### src/rtl/cpu_pkg.sv
// Shared widths, instruction-class/op encodings and field extractors for the 3-bit CPU.
package cpu_pkg;
    localparam int DATA_W  = 3;
    localparam int INSTR_W = 9;
    localparam int DEPTH   = 8;

    typedef enum logic [1:0] {
        CLS_IMM = 2'b00,
        CLS_JMP = 2'b01,
        CLS_MEM = 2'b10,
        CLS_REG = 2'b11
    } cls_e;

    localparam logic [1:0] OP_ADD   = 2'b00;
    localparam logic [1:0] OP_CMP   = 2'b01;
    localparam logic [1:0] OP_SHL   = 2'b10;
    localparam logic [1:0] OP_SHR   = 2'b11;
    localparam logic [1:0] OP_JE    = 2'b00;
    localparam logic [1:0] OP_JMP   = 2'b01;
    localparam logic [1:0] OP_JNE   = 2'b10;
    localparam logic [1:0] OP_STORE = 2'b00;
    localparam logic [1:0] OP_LOAD  = 2'b01;

    function automatic cls_e f_cls(input logic [INSTR_W-1:0] instr);
        return cls_e'(instr[8:7]);
    endfunction

    function automatic logic [1:0] f_op(input logic [INSTR_W-1:0] instr);
        return instr[6:5];
    endfunction

    function automatic logic [1:0] f_rd(input logic [INSTR_W-1:0] instr);
        return instr[4:3];
    endfunction

    // Rs for register ALU ops, Ra for memory ops
    function automatic logic [1:0] f_rs(input logic [INSTR_W-1:0] instr);
        return instr[2:1];
    endfunction

    function automatic logic [DATA_W-1:0] f_imm(input logic [INSTR_W-1:0] instr);
        return instr[2:0];
    endfunction
endpackage

### src/rtl/cpu_alu.sv
// Combinational ALU: ADD/CMP/SHL/SHR on 3-bit operands, plus equality for CMP.
module cpu_alu
    import cpu_pkg::*;
(
    input  logic [DATA_W-1:0] i_a,
    input  logic [DATA_W-1:0] i_b,
    input  logic [1:0]        i_op,
    output logic [DATA_W-1:0] o_result,
    output logic              o_eq
);
    always_comb begin
        o_result = i_a;
        o_eq     = (i_a == i_b);
        case (i_op)
            OP_ADD:  o_result = i_a + i_b;
            OP_SHL:  o_result = (i_b >= DATA_W'(DATA_W)) ? '0 : (i_a << i_b);
            OP_SHR:  o_result = (i_b >= DATA_W'(DATA_W)) ? '0 : (i_a >> i_b);
            default: o_result = i_a;
        endcase
    end
endmodule

### src/rtl/cpu_3bit.sv
// Single-cycle 3-bit teaching CPU with unified 8x9 RAM, 4 registers and a Z flag.
// Define CPU_LOAD_EN to enable the LOAD instruction (otherwise that encoding is a NOP).
module cpu_3bit
    import cpu_pkg::*;
(
    input  logic               clk,
    input  logic               reset,
    input  logic               PC_Enable,
    input  logic               RAM_Write_Enable,
    input  logic [DATA_W-1:0]  RAM_Write_Address,
    input  logic [INSTR_W-1:0] RAM_Write_Data,
    input  logic               InE,
    input  logic [DATA_W-1:0]  InD,
    output logic [DATA_W-1:0]  OutD,
    output logic [DATA_W-1:0]  PC,
    output logic [INSTR_W-1:0] PI,
    output logic [DATA_W-1:0]  REG0,
    output logic [DATA_W-1:0]  REG1,
    output logic [DATA_W-1:0]  REG2,
    output logic [DATA_W-1:0]  REG3,
    output logic [INSTR_W-1:0] RAM0,
    output logic [INSTR_W-1:0] RAM1,
    output logic [INSTR_W-1:0] RAM2,
    output logic [INSTR_W-1:0] RAM3,
    output logic [INSTR_W-1:0] RAM4,
    output logic [INSTR_W-1:0] RAM5,
    output logic [INSTR_W-1:0] RAM6,
    output logic [INSTR_W-1:0] RAM7
);
    logic [DATA_W-1:0]  r_pc;
    logic               r_z;
    logic [DATA_W-1:0]  r_regs [4];
    logic [INSTR_W-1:0] r_ram  [DEPTH];

    logic [INSTR_W-1:0] w_instr;
    cls_e               w_cls;
    logic [DATA_W-1:0]  w_rd_val, w_rs_val, w_b, w_alu_res;
    logic               w_alu_eq;
    logic               w_reg_we, w_z_we, w_ram_we, w_jump;
    logic [DATA_W-1:0]  w_reg_wdata, w_pc_next;

    assign w_instr  = r_ram[r_pc];
    assign w_cls    = f_cls(w_instr);
    assign w_rd_val = r_regs[f_rd(w_instr)];
    assign w_rs_val = r_regs[f_rs(w_instr)];
    assign w_b      = (w_cls == CLS_IMM) ? f_imm(w_instr) : w_rs_val;

    cpu_alu u_alu (
        .i_a      (w_rd_val),
        .i_b      (w_b),
        .i_op     (f_op(w_instr)),
        .o_result (w_alu_res),
        .o_eq     (w_alu_eq)
    );

    always_comb begin
        w_reg_we    = 1'b0;
        w_reg_wdata = w_alu_res;
        w_z_we      = 1'b0;
        w_ram_we    = 1'b0;
        w_jump      = 1'b0;
        case (w_cls)
            CLS_IMM, CLS_REG: begin
                if (f_op(w_instr) == OP_CMP) w_z_we   = 1'b1;
                else                         w_reg_we = 1'b1;
            end
            CLS_JMP: begin
                case (f_op(w_instr))
                    OP_JE:   w_jump = r_z;
                    OP_JMP:  w_jump = 1'b1;
                    OP_JNE:  w_jump = !r_z;
                    default: w_jump = 1'b0;
                endcase
            end
            CLS_MEM: begin
                if (f_op(w_instr) == OP_STORE) w_ram_we = 1'b1;
`ifdef CPU_LOAD_EN
                else if (f_op(w_instr) == OP_LOAD) begin
                    w_reg_we    = 1'b1;
                    w_reg_wdata = r_ram[w_rs_val][DATA_W-1:0];
                end
`endif
            end
            default: ;
        endcase
        w_pc_next = w_jump ? f_imm(w_instr) : r_pc + DATA_W'(1);
    end

    // Later assignments take priority: InE beats instruction writes to R2,
    // external RAM writes beat a same-cycle STORE.
    always_ff @(posedge clk or posedge reset) begin
        if (reset) begin
            r_pc <= '0;
            r_z  <= 1'b0;
            for (int i = 0; i < 4; i++)     r_regs[i] <= '0;
            for (int i = 0; i < DEPTH; i++) r_ram[i]  <= '0;
        end else begin
            if (PC_Enable) begin
                r_pc <= w_pc_next;
                if (w_z_we)   r_z <= w_alu_eq;
                if (w_reg_we) r_regs[f_rd(w_instr)] <= w_reg_wdata;
                if (w_ram_we) r_ram[w_rs_val] <= {{(INSTR_W-DATA_W){1'b0}}, w_rd_val};
            end
            if (InE)              r_regs[2] <= InD;
            if (RAM_Write_Enable) r_ram[RAM_Write_Address] <= RAM_Write_Data;
        end
    end

    assign PC   = r_pc;
    assign PI   = w_instr;
    assign OutD = r_regs[3];
    assign REG0 = r_regs[0];
    assign REG1 = r_regs[1];
    assign REG2 = r_regs[2];
    assign REG3 = r_regs[3];
    assign RAM0 = r_ram[0];
    assign RAM1 = r_ram[1];
    assign RAM2 = r_ram[2];
    assign RAM3 = r_ram[3];
    assign RAM4 = r_ram[4];
    assign RAM5 = r_ram[5];
    assign RAM6 = r_ram[6];
    assign RAM7 = r_ram[7];
endmodule

### config.mk
export PLATFORM = ihp-sg13g2
export DESIGN_NAME = cpu_3bit
export DESIGN_NICKNAME = d
export VERILOG_FILES = /design/src/rtl/cpu_pkg.sv /design/src/rtl/cpu_alu.sv /design/src/rtl/cpu_3bit.sv
export SDC_FILE = /design/constraint.sdc
export NUM_CORES = 1
export LEC_CHECK = 0
export BUFFER_PORTS_ARGS = -buffer_cell sg13g2_buf_2
export CORE_MARGIN = 30
export CORE_UTILIZATION = 50
export CTS_BUF_LIST = sg13g2_buf_4 sg13g2_buf_8
export DETAILED_ROUTE_END_ITERATION = 16
export PLACE_DENSITY = 0.84
export SLEW_MARGIN = 25
export SYNTH_ARGS = -nofsm -noshare
export SYNTH_HDL_FRONTEND = slang
export SYNTH_HIERARCHICAL = 1
export SYNTH_SLANG_ARGS = --single-unit
### constraint.sdc
create_clock -name clk -period 2.1 [get_ports clk]
set_clock_uncertainty 0.1 [all_clocks]
set_input_delay 0.315 -clock clk [delete_from_list [all_inputs] [get_ports clk]]
set_output_delay 0.315 -clock clk [all_outputs]
set_load 0.01 [all_outputs]
---- Word-level counts from Yosys, hierarchy flattened ----
Index checks and enable logic that the tools add are counted.
storage, ports and cells
  register bits after elaboration ......... 88
  bits of input ports ..................... 20
  word-level logic and storage cells ...... 88
operators by class
  $add $sub $neg .......................... 2
  $lt $le $gt $ge ......................... 9
  equal/unequal tests ..................... 7
  shifts and indexed selects .............. 2
  mux-type cells .......................... 37
  bitwise gates (word level) .............. 5
  reduce and logical (&&, ||, !) cells .... 12
operators with widths
  cell                                                        count
  two-way mux 72 bit                                          3
  bitwise mux 72 bit                                          2
  demux 9 bit (select 3 bit)                                  2
  two-way mux 9 bit                                           4
  two-way mux 3 bit                                           10
  binary-select mux 9 bit (select 3 bit)                      1
  binary-select mux 3 bit (select 2 bit)                      2
  bitwise mux 12 bit                                          1
  greater-or-equal comparator 4 bit, second input constant    3
  two-way mux 6 bit                                           2
  inverter 3 -> 4 bit                                         3
  case mux 3 bit (3 select lines)                             1
  equality test 2 bit, second input constant                  4
  less-than comparator 4 x 1 -> 1 bit, second input constant  2
  two-way mux 1 bit                                           7
  demux 3 bit (select 2 bit)                                  1
  greater-or-equal comparator 3 bit, second input constant    2
  inverter 2 -> 3 bit                                         2
  AND reduction 2 bit                                         3
  equality test 2 x 1 -> 1 bit, second input constant         2
  zero test 2 bit                                             2
  nonzero test 2 bit                                          2
  adder 3 x 1 -> 3 bit, second input constant                 1
  adder 3 bit                                                 1
  9 further kinds                                             11

---- Depth between registers and ports, before layout ----
Gate-level depths: netlist of the first run.
  depth in word-level cells ............... 18
  mapped depth ............................ 16

---- By module ----
The synthesis of the first run kept the hierarchy.
by module, submodules not included
  module    times used  cells an instance  area an instance (um2)
  cpu_3bit  1           521                9606.7
  cpu_alu   1           40                 457.2

---- Worst setup path before layout of the first run ----
No wires, ideal clock.
  path kind ............................... reg-to-reg
  start point ............................. reg r_pc[0], in the netlist PC[0]
  end point ............................... reg r_regs, in the netlist REG2[2]
  data arrival time ....................... 1.968 ns
  data required time ...................... 1.879 ns
  slack ................................... -0.089 ns
  cell stages (with the launch flop) ...... 16
  clock period less this slack ............ 2.189 ns
  cell sequence ........................... dfrbpq_1 -> buf_8 -> buf_16 -> buf_2 -> mux2_1 -> buf_2 -> inv_1 -> mux4_1 -> buf_2 -> a22oi_1 -> or3_1 -> a21oi_2 -> xnor2_1 -> o21ai_1 -> nand4_1 -> nand3_1
between the ends
  elaborated cells between the ends (all ways) .. 40
  classes of those cells .................. add/sub: 1; order compare: 3; eq/ne: 4; shift: 2; mux: 21; bitwise: 3; reduce/logical: 6
RTL lines
  element                                                                         line                          RTL
  start: declaration                                                              cpu_3bit.sv:30                logic [DATA_W-1:0] r_pc;
  start signal: assignment                                                        cpu_3bit.sv:99                r_pc <= w_pc_next;
  inverter 3 -> 4 bit (implied by the code) *                                     cpu_3bit.sv:42                assign w_instr = r_ram[r_pc];
  binary-select mux 9 bit (select 3 bit) *                                        cpu_3bit.sv:42
  two-way mux 9 bit (implied by the code) * (2 in series)                         cpu_3bit.sv:42
  net PI[3]                                                                       cpu_3bit.sv:16                output logic [INSTR_W-1:0] PI,
  inverter 2 -> 3 bit (implied by the code) *                                     cpu_3bit.sv:44                assign w_rd_val = r_regs[f_rd(w_instr)];
  binary-select mux 3 bit (select 2 bit) *                                        cpu_3bit.sv:44
  two-way mux 3 bit (implied by the code) * (2 in series)                         cpu_3bit.sv:44
  net w_rd_val[1]                                                                 cpu_3bit.sv:37                logic [DATA_W-1:0] w_rd_val, w_rs_val, w_b, w_alu_res;
  right shift 3 x 3 -> 3 bit / << shifter 3 x 3 -> 3 bit (equally long branches)  cpu_alu.sv:17, cpu_alu.sv:16
  two-way mux 3 bit (on tied branches)                                            cpu_alu.sv:17, cpu_alu.sv:16
  case mux 3 bit (3 select lines) *                                               cpu_alu.sv:14                 case (i_op)
  net w_alu_res[2]                                                                cpu_3bit.sv:37
  bitwise mux 12 bit *                                                            cpu_3bit.sv:101               if (w_reg_we) r_regs[f_rd(w_instr)] <= w_reg_wdata;
  two-way mux 6 bit *                                                             cpu_3bit.sv:101
  two-way mux 6 bit *                                                             cpu_3bit.sv:98                if (PC_Enable) begin
  two-way mux 3 bit *                                                             cpu_3bit.sv:104               if (InE) r_regs[2] <= InD;
  end signal: indexed assignment                                                  cpu_3bit.sv:101
  end: declaration                                                                cpu_3bit.sv:32                logic [DATA_W-1:0] r_regs [4];
Mark *: on every way through the listed nets, which the timed path passes. The rest lies on a longest branch. The select of a mux whose other input is x is not followed.
A chain may end at the register's enable or synchronous reset.

---- Worst setup path in the final report of the first run ----
  start point ............................. reg r_pc[0], in the netlist PC[0]
  end point ............................... reg r_regs, in the netlist OutD[2]
between the ends
  word-level cells in the longest chain between the ends .. 13
  elaborated cells between the ends (all ways) .. 36
  classes of those cells .................. add/sub: 1; order compare: 3; eq/ne: 4; shift: 2; mux: 18; bitwise: 3; reduce/logical: 5
ends and longest elaborated chain
  element                                                                   line                          RTL
  inverter 3 -> 4 bit (implied by the code) *                               cpu_3bit.sv:42
  binary-select mux 9 bit (select 3 bit) *                                  cpu_3bit.sv:42
  two-way mux 9 bit (implied by the code) * (2 in series)                   cpu_3bit.sv:42
  inverter 2 -> 3 bit (implied by the code)                                 cpu_3bit.sv:45                assign w_rs_val = r_regs[f_rs(w_instr)];
  binary-select mux 3 bit (select 2 bit)                                    cpu_3bit.sv:45
  two-way mux 3 bit (implied by the code) (2 in series)                     cpu_3bit.sv:45
  two-way mux 3 bit *                                                       cpu_3bit.sv:46                assign w_b = (w_cls == CLS_IMM) ? f_imm(w_instr) : w_rs_val;
  net w_b[0]                                                                cpu_3bit.sv:37
  greater-or-equal comparator 3 x 2 -> 1 bit, or another cell as far along  cpu_alu.sv:16, cpu_alu.sv:17
  two-way mux 3 bit (on tied branches)                                      cpu_alu.sv:17, cpu_alu.sv:16
  case mux 3 bit (3 select lines) *                                         cpu_alu.sv:14
  net w_alu_res[2]                                                          cpu_3bit.sv:37
  bitwise mux 12 bit *                                                      cpu_3bit.sv:101
Marks and branches as above.

==> results of run 1 <==
-- cell usage in the layout (no fill, tap or decap), drive strengths merged, types with 12 or more instances in the layout --
| master | count |
|---|---|
| a21oi | 15 |
| a22oi | 16 |
| buf | 240 |
| dfrbpq | 88 |
| inv | 27 |
| mux2 | 54 |
| mux4 | 26 |
| nand2 | 115 |
| nand2b | 39 |
| nor2 | 12 |
| o21ai | 62 |
-- synth_stat cells, drive strengths merged, types with 2 or more instances --
library cell	instances	area, um^2
a21oi	15	142
a22oi	16	174
and4	2	29.0
buf	61	786
dfrbpq	88	4310
inv	12	65.3
mux2	54	983
mux4	26	991
nand2	115	838
nand2b	39	354
nand3	5	45.4
nand3b	7	88.9
nand4	5	54.4
nor2	12	87.1
nor2b	10	90.7
nor4	10	207
o21ai	62	562
or2	8	72.6
or3	5	63.5
xnor2	5	72.6
xor2	2	29.0
-- worst paths after layout --
| check | endpoint | slack (ns) |
|---|---|---|
| setup / recovery | OutD[2]$_DFFE_PP0P_ | -0.08 |
| min in group asynchronous | RAM5[6]$_DFF_PP0_ | 0.26 |
| max in group asynchronous | RAM1[6]$_DFF_PP0_ | 1.10 |
| setup reg to reg | OutD[2]$_DFFE_PP0P_ | -0.08 |
| hold / removal | RAM2[3]$_DFF_PP0_ | 0.21 |
| hold reg to reg | RAM6[8]$_DFF_PP0_ | 0.21 |
-- worst reg2reg max path: cells and delay by family, from the launching register on --
kind | cells | stage delay (ns)
AOI/OAI and AO/OA | 3 | 0.28
buffers and inverters | 5 | 0.55
DFF | 1 | 0.24
muxes | 3 | 0.53
and+or+nand+nor | 3 | 0.35
-- through the flow --
| step | hold WS [ns] | cells | utilization [%] | TNS, ns | setup WS (ns) |
|---|---|---|---|---|---|
| 5_1_grt | 0.199 | 755 | 59.8 | -1.88 | -0.186 |
| 3_3_place_gp | 0.196 | 700 | 56.1 | -0.0255 | -0.0255 |
| 4_1_cts | 0.193 | 738 | 58.9 | -0.00000289 | -0.00000289 |
| 3_5_place_dp | 0.202 | 700 | 56.1 | -1.07 | -0.121 |
| 6_report | 0.213 | 755 | 59.8 | -0.404 | -0.0771 |
| 2_1_floorplan | 0.200 | 561 | - | -0.108 | -0.0582 |
-- cell families after synthesis --
kind of cell           share of synthesized area [%]
AND/OR/NAND/NOR                                 19.4
AO/OA/AOI/OAI                                   8.72
flip-flops                                      42.8
multiplexers                                    19.6
buffers and inverters                           8.46
XOR/XNOR                                        1.01
-- final cells by class --
cell class              count  area [um^2]  area share (%)
clock buffers              17          401            3.39
clock inverters            15         81.6           0.689
inverters                  12         68.9           0.582
multi-input cells         400         4920            41.6
flip-flops and latches     88         4320            36.4
repair buffers            223         2050            17.3
-- state kept, by name, indices dropped and copies added, names as in the netlist, 9 cells and up --
register	count
RAM0	9
RAM7	9
RAM4	9
RAM6	9
RAM1	9
RAM3	9
RAM5	9
RAM2	9
-- routing by layer --
metal   wire length (um)  track usage (%)  up-vias
Metal5                23                0        -
Metal4              1960            0.541        4
Metal3             12100             13.6      303
Metal2             14000             22.2     2442
Metal1                 -                -     2415
-- what timing repair did --
item                                    CTS  global route
resized for setup                         7            17
pin swaps                                 4            19
endpoints found under the setup margin   29            77
setup buffers                             6            18
-- power by group through the flow --
stage          logic [uW]  clock network, uW  registers, uW
4_1_cts              5540               1090           3820
5_1_grt              6290               1160           3900
6_report             5860               1090           3830
3_3_place_gp         5210                  0           3800
2_1_floorplan        3950                  0           3710
3_5_place_dp         5380                  0           3840
==> out/qor.yml, run 1 <==
cts_made_buffers: 17
hold_buffers: 0
p_leak_uw: 0.585
cap_violations: 0
crit_family: "buffers and inverters"
grt_setup_unrepaired: "true"
clockPowerShare_pct: 10.1
slowest_stage: "mux4_1"
crit_arrival_ns: 2.19
ys.flop_type: "dfrbpq_1"
cts_max_path_buffers: 2
setup_violations: 12
die_y_um: 202
place_hpwl_um: 22300
reg2reg_depth: 14
synth_cell_type_count: 31
fin_crit_sh_pct: 104
wl_per_cell_um: 37.2
ir_drop_uv: 16800
ios: 119
cp-end-kind: "register"
critical_path_class: "register to register"
grt_max_degree: 17
grt_use_total_pct: 8.83
ant_nets: 0
grt_pass1_wl_um: 40400
rows: 37
initial_core_util_pct: 50.8
antenna_cells: 0
hold_violations: 0
hold_depth: 3
cts-root-buf: "buf_8"
cts_tree: "built"
drt_wl_total_um: 28100
core_area_um2: 19800
clk_pin_slew_ns: 0.03
drv_slew: 0
worst-path-stages: 14
overflow: 0
via_count: 5164
antenna_found_initial: 0
crit_path_frequent_cell: "buf_2"
hp-start: "RAM_Write_Data[3]"
r2r-start: "PC[0]$_DFFE_PP0P_"
clock.fmax_ghz: 0.459
gp_congestion: 0.576
crit_start: "PC[0]$_DFFE_PP0P_"
final_layout_size_suffix_gt1_share_pct: 25.6
share_comb_of_total_power_pct: 54.4
synth_area_per_cell_um2: 17.9
syn_nets: 581
relSlewSlack_pct: 83.5
final_area_um2: 11800
startpoint_type: "register"
violations: "max-fanout violations, negative setup slack"
synthCells: 561
seqPwrFrac_pct: 35.6
die_area_um2: 40800
synth_area_um2: 10100
h-tree-depth: 4
nets: 762
ys_seq_elements: 88
p_sw_share_pct: 36.6
drc: 0
tap_cells: 0
path_cells: "buf_8 > mux4_1 > mux2_2 > nor2_2 > buf_2 > o21ai_1 > buf_2 > buf_2 > nand2b_1 > o21ai_1 > nand3b_1 > o21ai_1 > buf_2 > mux2_1"
dr.first_iter.drc_count: 423
worstPathRequired_ns: 2.11
fin_crit_ns: 2.18
p_int_uw: 6840
clock_latency_ns: 0.23
fill_cells: 999
yosysSeqAreaShare_pct: 42.8
fin_ws_ns: -0.0771
power-per-cell-area_nw_per_um2: 911
status: "finished, violations left"
dr.pass1.iters: 4
cp_max_fo: 7
port_buffers: 118
cp.buffers_inverters: 5
grt_pass1_vias: 5008
hold_class: "input port to register"
slowest_delay_ns: 0.26
fanout_violations: 1
ys_warn_count: 4
power_uw: 10800
dpl_cell_area_um2: 11100
drt-vias-per-instance: 6.84
p_sw_uw: 3950
die-width_um: 202
tightest_slew_ns: 0.412
clock_sinks: 88
area_growth_syn_to_layout_pct: 17.7
(Power assumes the default switching activity.)
==> inputs of run 2 (changes only) <==
--- a/config.mk
+++ b/config.mk
@@ -14,5 +14,4 @@
 export SLEW_MARGIN = 25
 export SYNTH_ARGS = -nofsm -noshare
 export SYNTH_HDL_FRONTEND = slang
-export SYNTH_HIERARCHICAL = 1
 export SYNTH_SLANG_ARGS = --single-unit
==> out/qor.yml, run 2 <==
netlist.area_leader.share_pct: 43.4
antenna_found_initial: 0
via_count: 5299
drc: 0
status: "finished, violations left"
final_cell_mix: "139 x buf_2, 90 x nand2_1, 86 x dfrbpq_1"
ys.flop_type: "dfrbpq_1"
synth_area_per_cell_um2: 17.5
grt_pass1_vias: 5090
ys_seq_elements: 88
reg2reg_depth: 11
synth_commonest_cells: "90 x nand2_1, 88 x dfrbpq_1, 61 x mux2_1, 47 x o21ai_1, 39 x inv_1"
area_growth_syn_to_layout_pct: 18.2
hold_buffers: 0
p_leak_uw: 0.580
synth_cell_type_count: 29
worst-r2r-setup-slack_ns: -0.03
cp_max_fo: 8
clock.fmax_ghz: 0.471
dr.first_iter.drc_count: 450
nets: 769
die-width_um: 201
holdWs_ns: 0.171
place_hpwl_um: 21800
fin_ws_ns: -0.0252
crit_arrival_ns: 2.11
wl_per_cell_um: 35.9
reg2reg_to: "REG2[2]$_DFFE_PP0P_"
final_layout_size_suffix_gt1_share_pct: 24.4
hold_violations: 0
overflow: 0
ys_warn_count: 1
gp_congestion: 0.564
syn_nets: 588
relSlewSlack_pct: 84.2
fanout_violations: 1
cts_tree: "built"
ios: 119
layout_commonest_cell: "buf_2"
drt-vias-per-instance: 7.02
hold_class: "input port to register"
r2r-start: "PC[1]$_DFFE_PP0P_"
power-per-cell-area_nw_per_um2: 861
slowest_stage: "mux4_1"
setup_violations: 3
h-tree-depth: 4
antenna_cells: 0
grt_use_total_pct: 8.80
cts_made_buffers: 17
synth_top_area_cell: "dfrbpq_1"
synth_most_common_cell: "nand2_1"
synth_area_um2: 9930
worstPathRequired_ns: 2.09
violations: "max-fanout violations, negative setup slack"
tap_cells: 0
ir_drop_uv: 11200
die_y_um: 201
ant_nets: 0
clock_latency_ns: 0.23
grt_pass1_wl_um: 39200
clk_pin_slew_ns: 0.03
port_buffers: 118
path_cells: "buf_8 > mux2_1 > mux4_1 > buf_8 > mux2_1 > or3_1 > buf_1 > nand3_1 > a21o_1 > mux2_2 > a221oi_1"
drt_wl_total_um: 27100
pre_cts_slack_ns: -0.0485
tightest_slew_ns: 0.396
fin_crit_ns: 2.13
crit_start: "PC[1]$_DFFE_PP0P_"
synthCells: 568
rows: 37
startpoint_type: "register"
clock_sinks: 88
initial_core_util_pct: 50.5
yosys-top-cells-area: "dfrbpq_1 43%, mux2_1 11%, mux4_1 10%"
dr.pass1.iters: 4
cts-root-buf: "buf_8"
hold_depth: 3
cts_max_path_buffers: 2
utilization_pct: 59.7
core_area_um2: 19700
slowest_delay_ns: 0.26
die_area_um2: 40400
critical_path_class: "register to register"
fin_crit_sh_pct: 101
cap_violations: 0
cp-end-kind: "register"
drv_slew: 0
worstSetupEndpoint: "REG2[2]$_DFFE_PP0P_"
grt_max_degree: 17
grt_setup_unrepaired: "true"
yosysSeqAreaShare_pct: 43.4
power_uw: 10100
==> run 2: worst min path at each step <==
stage / start / to
5_1_grt: InD[0] / REG2[0]$_DFFE_PP0P_
3_3_place_gp: RAM0[1]$_DFF_PP0_ / RAM0[1]$_DFF_PP0_
4_1_cts: InD[0] / REG2[0]$_DFFE_PP0P_
2_1_floorplan: r_z$_DFFE_PP0P_ / r_z$_DFFE_PP0P_
6_report: InD[0] / REG2[0]$_DFFE_PP0P_
3_5_place_dp: RAM0[2]$_DFF_PP0_ / RAM0[2]$_DFF_PP0_
==> run 2: worst max-delay path, delay by kind of cell (launching register included) <==
| family | cells | cell delay, ns |
|---|---|---|
| buffers and inverters | 3 | 0.30 |
| AO/OA/AOI/OAI | 2 | 0.31 |
| AND/OR/NAND/NOR | 2 | 0.33 |
| multiplexers | 4 | 0.76 |
| flip-flops | 1 | 0.19 |
==> run 2: power by group <==
group | switching [uW] | total, uW | internal [uW]
sequential | 476 | 3670 | 3190
clock | 437 | 1040 | 601
combinational | 2730 | 5390 | 2670
==> run 2: layout make-up <==
cell class | count | area [um^2]
clock inverter | 8 | 43.5
fill | 985 | 7930
timing repair buffer | 219 | 1960
sequential | 88 | 4310
multi-input combinational | 382 | 4790
inverter | 41 | 229
clock buffer | 17 | 401
==> run 2: logic make-up (layout without fill, tap and decap cells) <==
group	count (synthesis)	count (layout)	synth area share, %
mux	87	87	21.1
xor+xnor	3	3	0.439
flops	88	88	43.4
buf+inv	98	285	8.72
compound gates	117	117	11.9
simple gates	175	175	14.3
==> run 2: timing repair <==
| action | in CTS | in global routing |
|---|---|---|
| resized for setup | 3 | 25 |
| pin swaps | 2 | 13 |
| setup endpoints to repair | 22 | 73 |
| hold endpoints to repair | 0 | 0 |
| setup buffers | 4 | 19 |
==> run 2: layer usage <==
metal	GRT usage (%)	part of all wire (%)	routed length, um
Metal4	0.568	7.0	1900
Metal5	0	0.16	43
Metal3	13.6	44	11900
Metal2	22.0	49	13200
==> run 2: stage by stage <==
step                      instance area (um^2)  std cells  TNS, ns
final                                    11700        755  -0.0632
after global routing                     11700        755   -0.711
after CTS                                11500        736        0
after detailed placement                 11000        707   -0.205
after global placement                   11000        707  -0.0871
after floorplan                           9930        568        0
==> inputs of run 3 (changes only) <==
--- a/config.mk
+++ b/config.mk
@@ -6,9 +6,8 @@
 export NUM_CORES = 1
 export LEC_CHECK = 0
 export BUFFER_PORTS_ARGS = -buffer_cell sg13g2_buf_2
-export CORE_MARGIN = 30
+export CORE_MARGIN = 20
 export CORE_UTILIZATION = 50
-export CTS_BUF_LIST = sg13g2_buf_4 sg13g2_buf_8
 export DETAILED_ROUTE_END_ITERATION = 16
 export PLACE_DENSITY = 0.84
 export SLEW_MARGIN = 25
==> out/qor.yml, run 3 (synthesis gave the netlist of run 2 again) <==
drt_wl_total_um: 27600
grt_max_degree: 17
cp.buffers_inverters: 4
overflow: 0
final_cell_mix: "141 x buf_2, 90 x nand2_1, 86 x dfrbpq_1"
crit_arrival_ns: 2.18
seqPwrFrac_pct: 33.5
grt_use_total_pct: 10.8
clockPowerShare_pct: 15.5
rows: 36
ios: 119
fin_crit_sh_pct: 99.8
core_area_um2: 19100
nets: 788
wl_metal3_um: 11600
cp-end-kind: "register"
path_cells: "buf_8 > buf_8 > mux4_1 > mux2_2 > mux4_1 > buf_1 > nand2b_1 > nor3_1 > a221oi_1 > nand4_1 > buf_2 > mux2_1"
drc: 0
worstPathRequired_ns: 2.18
slowest_stage: "mux4_1"
maxUsedRoutingLayer: "Metal5"
die-width_um: 181
ant_nets: 0
hp-start: "InD[0]"
crit_start: "PC[1]$_DFFE_PP0P_"
initial_core_util_pct: 51.9
hold_violations: 0
clock_sinks: 88
crit_family: "multiplexers"
hold_class: "input port to register"
dr.first_iter.drc_count: 435
clk_pin_slew_ns: 0.03
grt_pass1_wl_um: 39900
cts_max_path_buffers: 2
share_comb_of_total_power_pct: 51.1
critical_path_class: "register to register"
die_y_um: 181
drt-vias-per-instance: 7.07
fin_setup_tns_ns: 0
relSlewSlack_pct: 78.9
layout_commonest_cell: "buf_2"
area_growth_syn_to_layout_pct: 23.9
drv_slew: 0
wl_metal4_um: 2500
antenna_cells: 0
wl_metal2_um: 13400
clock.fmax_ghz: 0.477
p_int_uw: 7160
power-per-cell-area_nw_per_um2: 891
fill_cells: 913
cts_made_buffers: 17
cp_max_fo: 8
tap_cells: 0
p_sw_share_pct: 34.6
cts-root-buf: "buf_8"
clock_latency_ns: 0.30
fin_crit_ns: 2.10
fanout_violations: 1
p_sw_uw: 3790
r2r-start: "PC[1]$_DFFE_PP0P_"
violations: "max-fanout violations"
final_layout_size_suffix_gt1_share_pct: 25.3
status: "finished, violations left"
gp_congestion: 0.587
grt_setup_unrepaired: "true"
place_hpwl_um: 21000
antenna_found_initial: 0
ir_drop_uv: 21100
fin_ws_ns: 0.00332
cts_tree: "built"
tightest_slew_ns: 0.528
cap_violations: 0
port_buffers: 118
setup_violations: 0
pre_cts_slack_ns: -0.120
dr.pass1.iters: 5
grt_pass1_vias: 5142
die_area_um2: 32700
startpoint_type: "register"
h-tree-depth: 4
via_count: 5471
power_uw: 11000
p_leak_uw: 0.525
slowest_delay_ns: 0.29
wl_per_cell_um: 35.6
==> run 3: changes by cell type in the layout (fill, tap and decap cells not counted), moves of 4 or more <==
cell	before	now
buf_16	0	16
buf_8	21	7
buf_4	7	11
buf_1	69	80
==> run 3: power by group through the flow <==
stage | Sequential, uW | Combinational (uW) | Clock [uW]
after floorplan | 3620 | 3430 | 0
after global routing | 3720 | 5940 | 1770
final | 3670 | 5590 | 1700
after CTS | 3650 | 5260 | 1700
after global placement | 3620 | 4940 | 0
after detailed placement | 3660 | 5140 | 0
==> run 3: area by class of cell <==
type                       count  area [um^2]  area share [%]
sequential                    88         4310            35.1
inverter                      41          234            1.90
timing repair buffer         238         2160            17.6
clock inverter                 8         43.5           0.354
multi-input combinational    382         4800            39.0
clock buffer                  17          749            6.09
==> run 3: repair_timing <==
action,in CTS,in global routing
gates resized for setup,18,26
setup buffers,3,14
gates cloned,0,0
endpoints found under the setup margin,39,81
pin swaps,3,11
hold buffers,0,0
==> run 3: metal layers <==
layer | global-route usage, % | vias up
Metal5 | 0 | -
Metal4 | 0.725 | 12
Metal3 | 16.3 | 390
Metal2 | 27.7 | 2582
Metal1 | - | 2487
==> run 3: path summary, 6_finish.rpt <==
kind	end	slack, ns	cells past startpoint
min	REG2[0]$_DFFE_PP0P_	0.09	3
min reg2reg	RAM2[5]$_DFF_PP0_	0.21	2
max	OutD[1]$_DFFE_PP0P_	0.003	12
max reg2reg	OutD[1]$_DFFE_PP0P_	0.003	12
max in group asynchronous	RAM4[8]$_DFF_PP0_	1.12	4
min in group asynchronous	RAM3[4]$_DFF_PP0_	0.19	2
==> run 3: stage by stage <==
step                      hold slack [ns]  cell area [um^2]  utilization [%]  std cells
after detailed placement            0.197             11200             58.6        732
after CTS                          0.0805             12100             63.1        760
after global placement              0.193             11200             58.6        732
after floorplan                     0.192              9930                -        568
final                              0.0871             12300             64.3        774
after global routing               0.0583             12300             64.3        774
==> run 3: worst reg2reg max path, stage delays in order (launching register included) <==
cell and delay [ns]:
dfrbpq_2 0.20, buf_8 0.11, buf_8 0.10, mux4_1 0.21
mux2_2 0.21, mux4_1 0.29, buf_1 0.10, nand2b_1 0.08
nor3_1 0.05, a221oi_1 0.16, nand4_1 0.13, buf_2 0.11
mux2_1 0.11
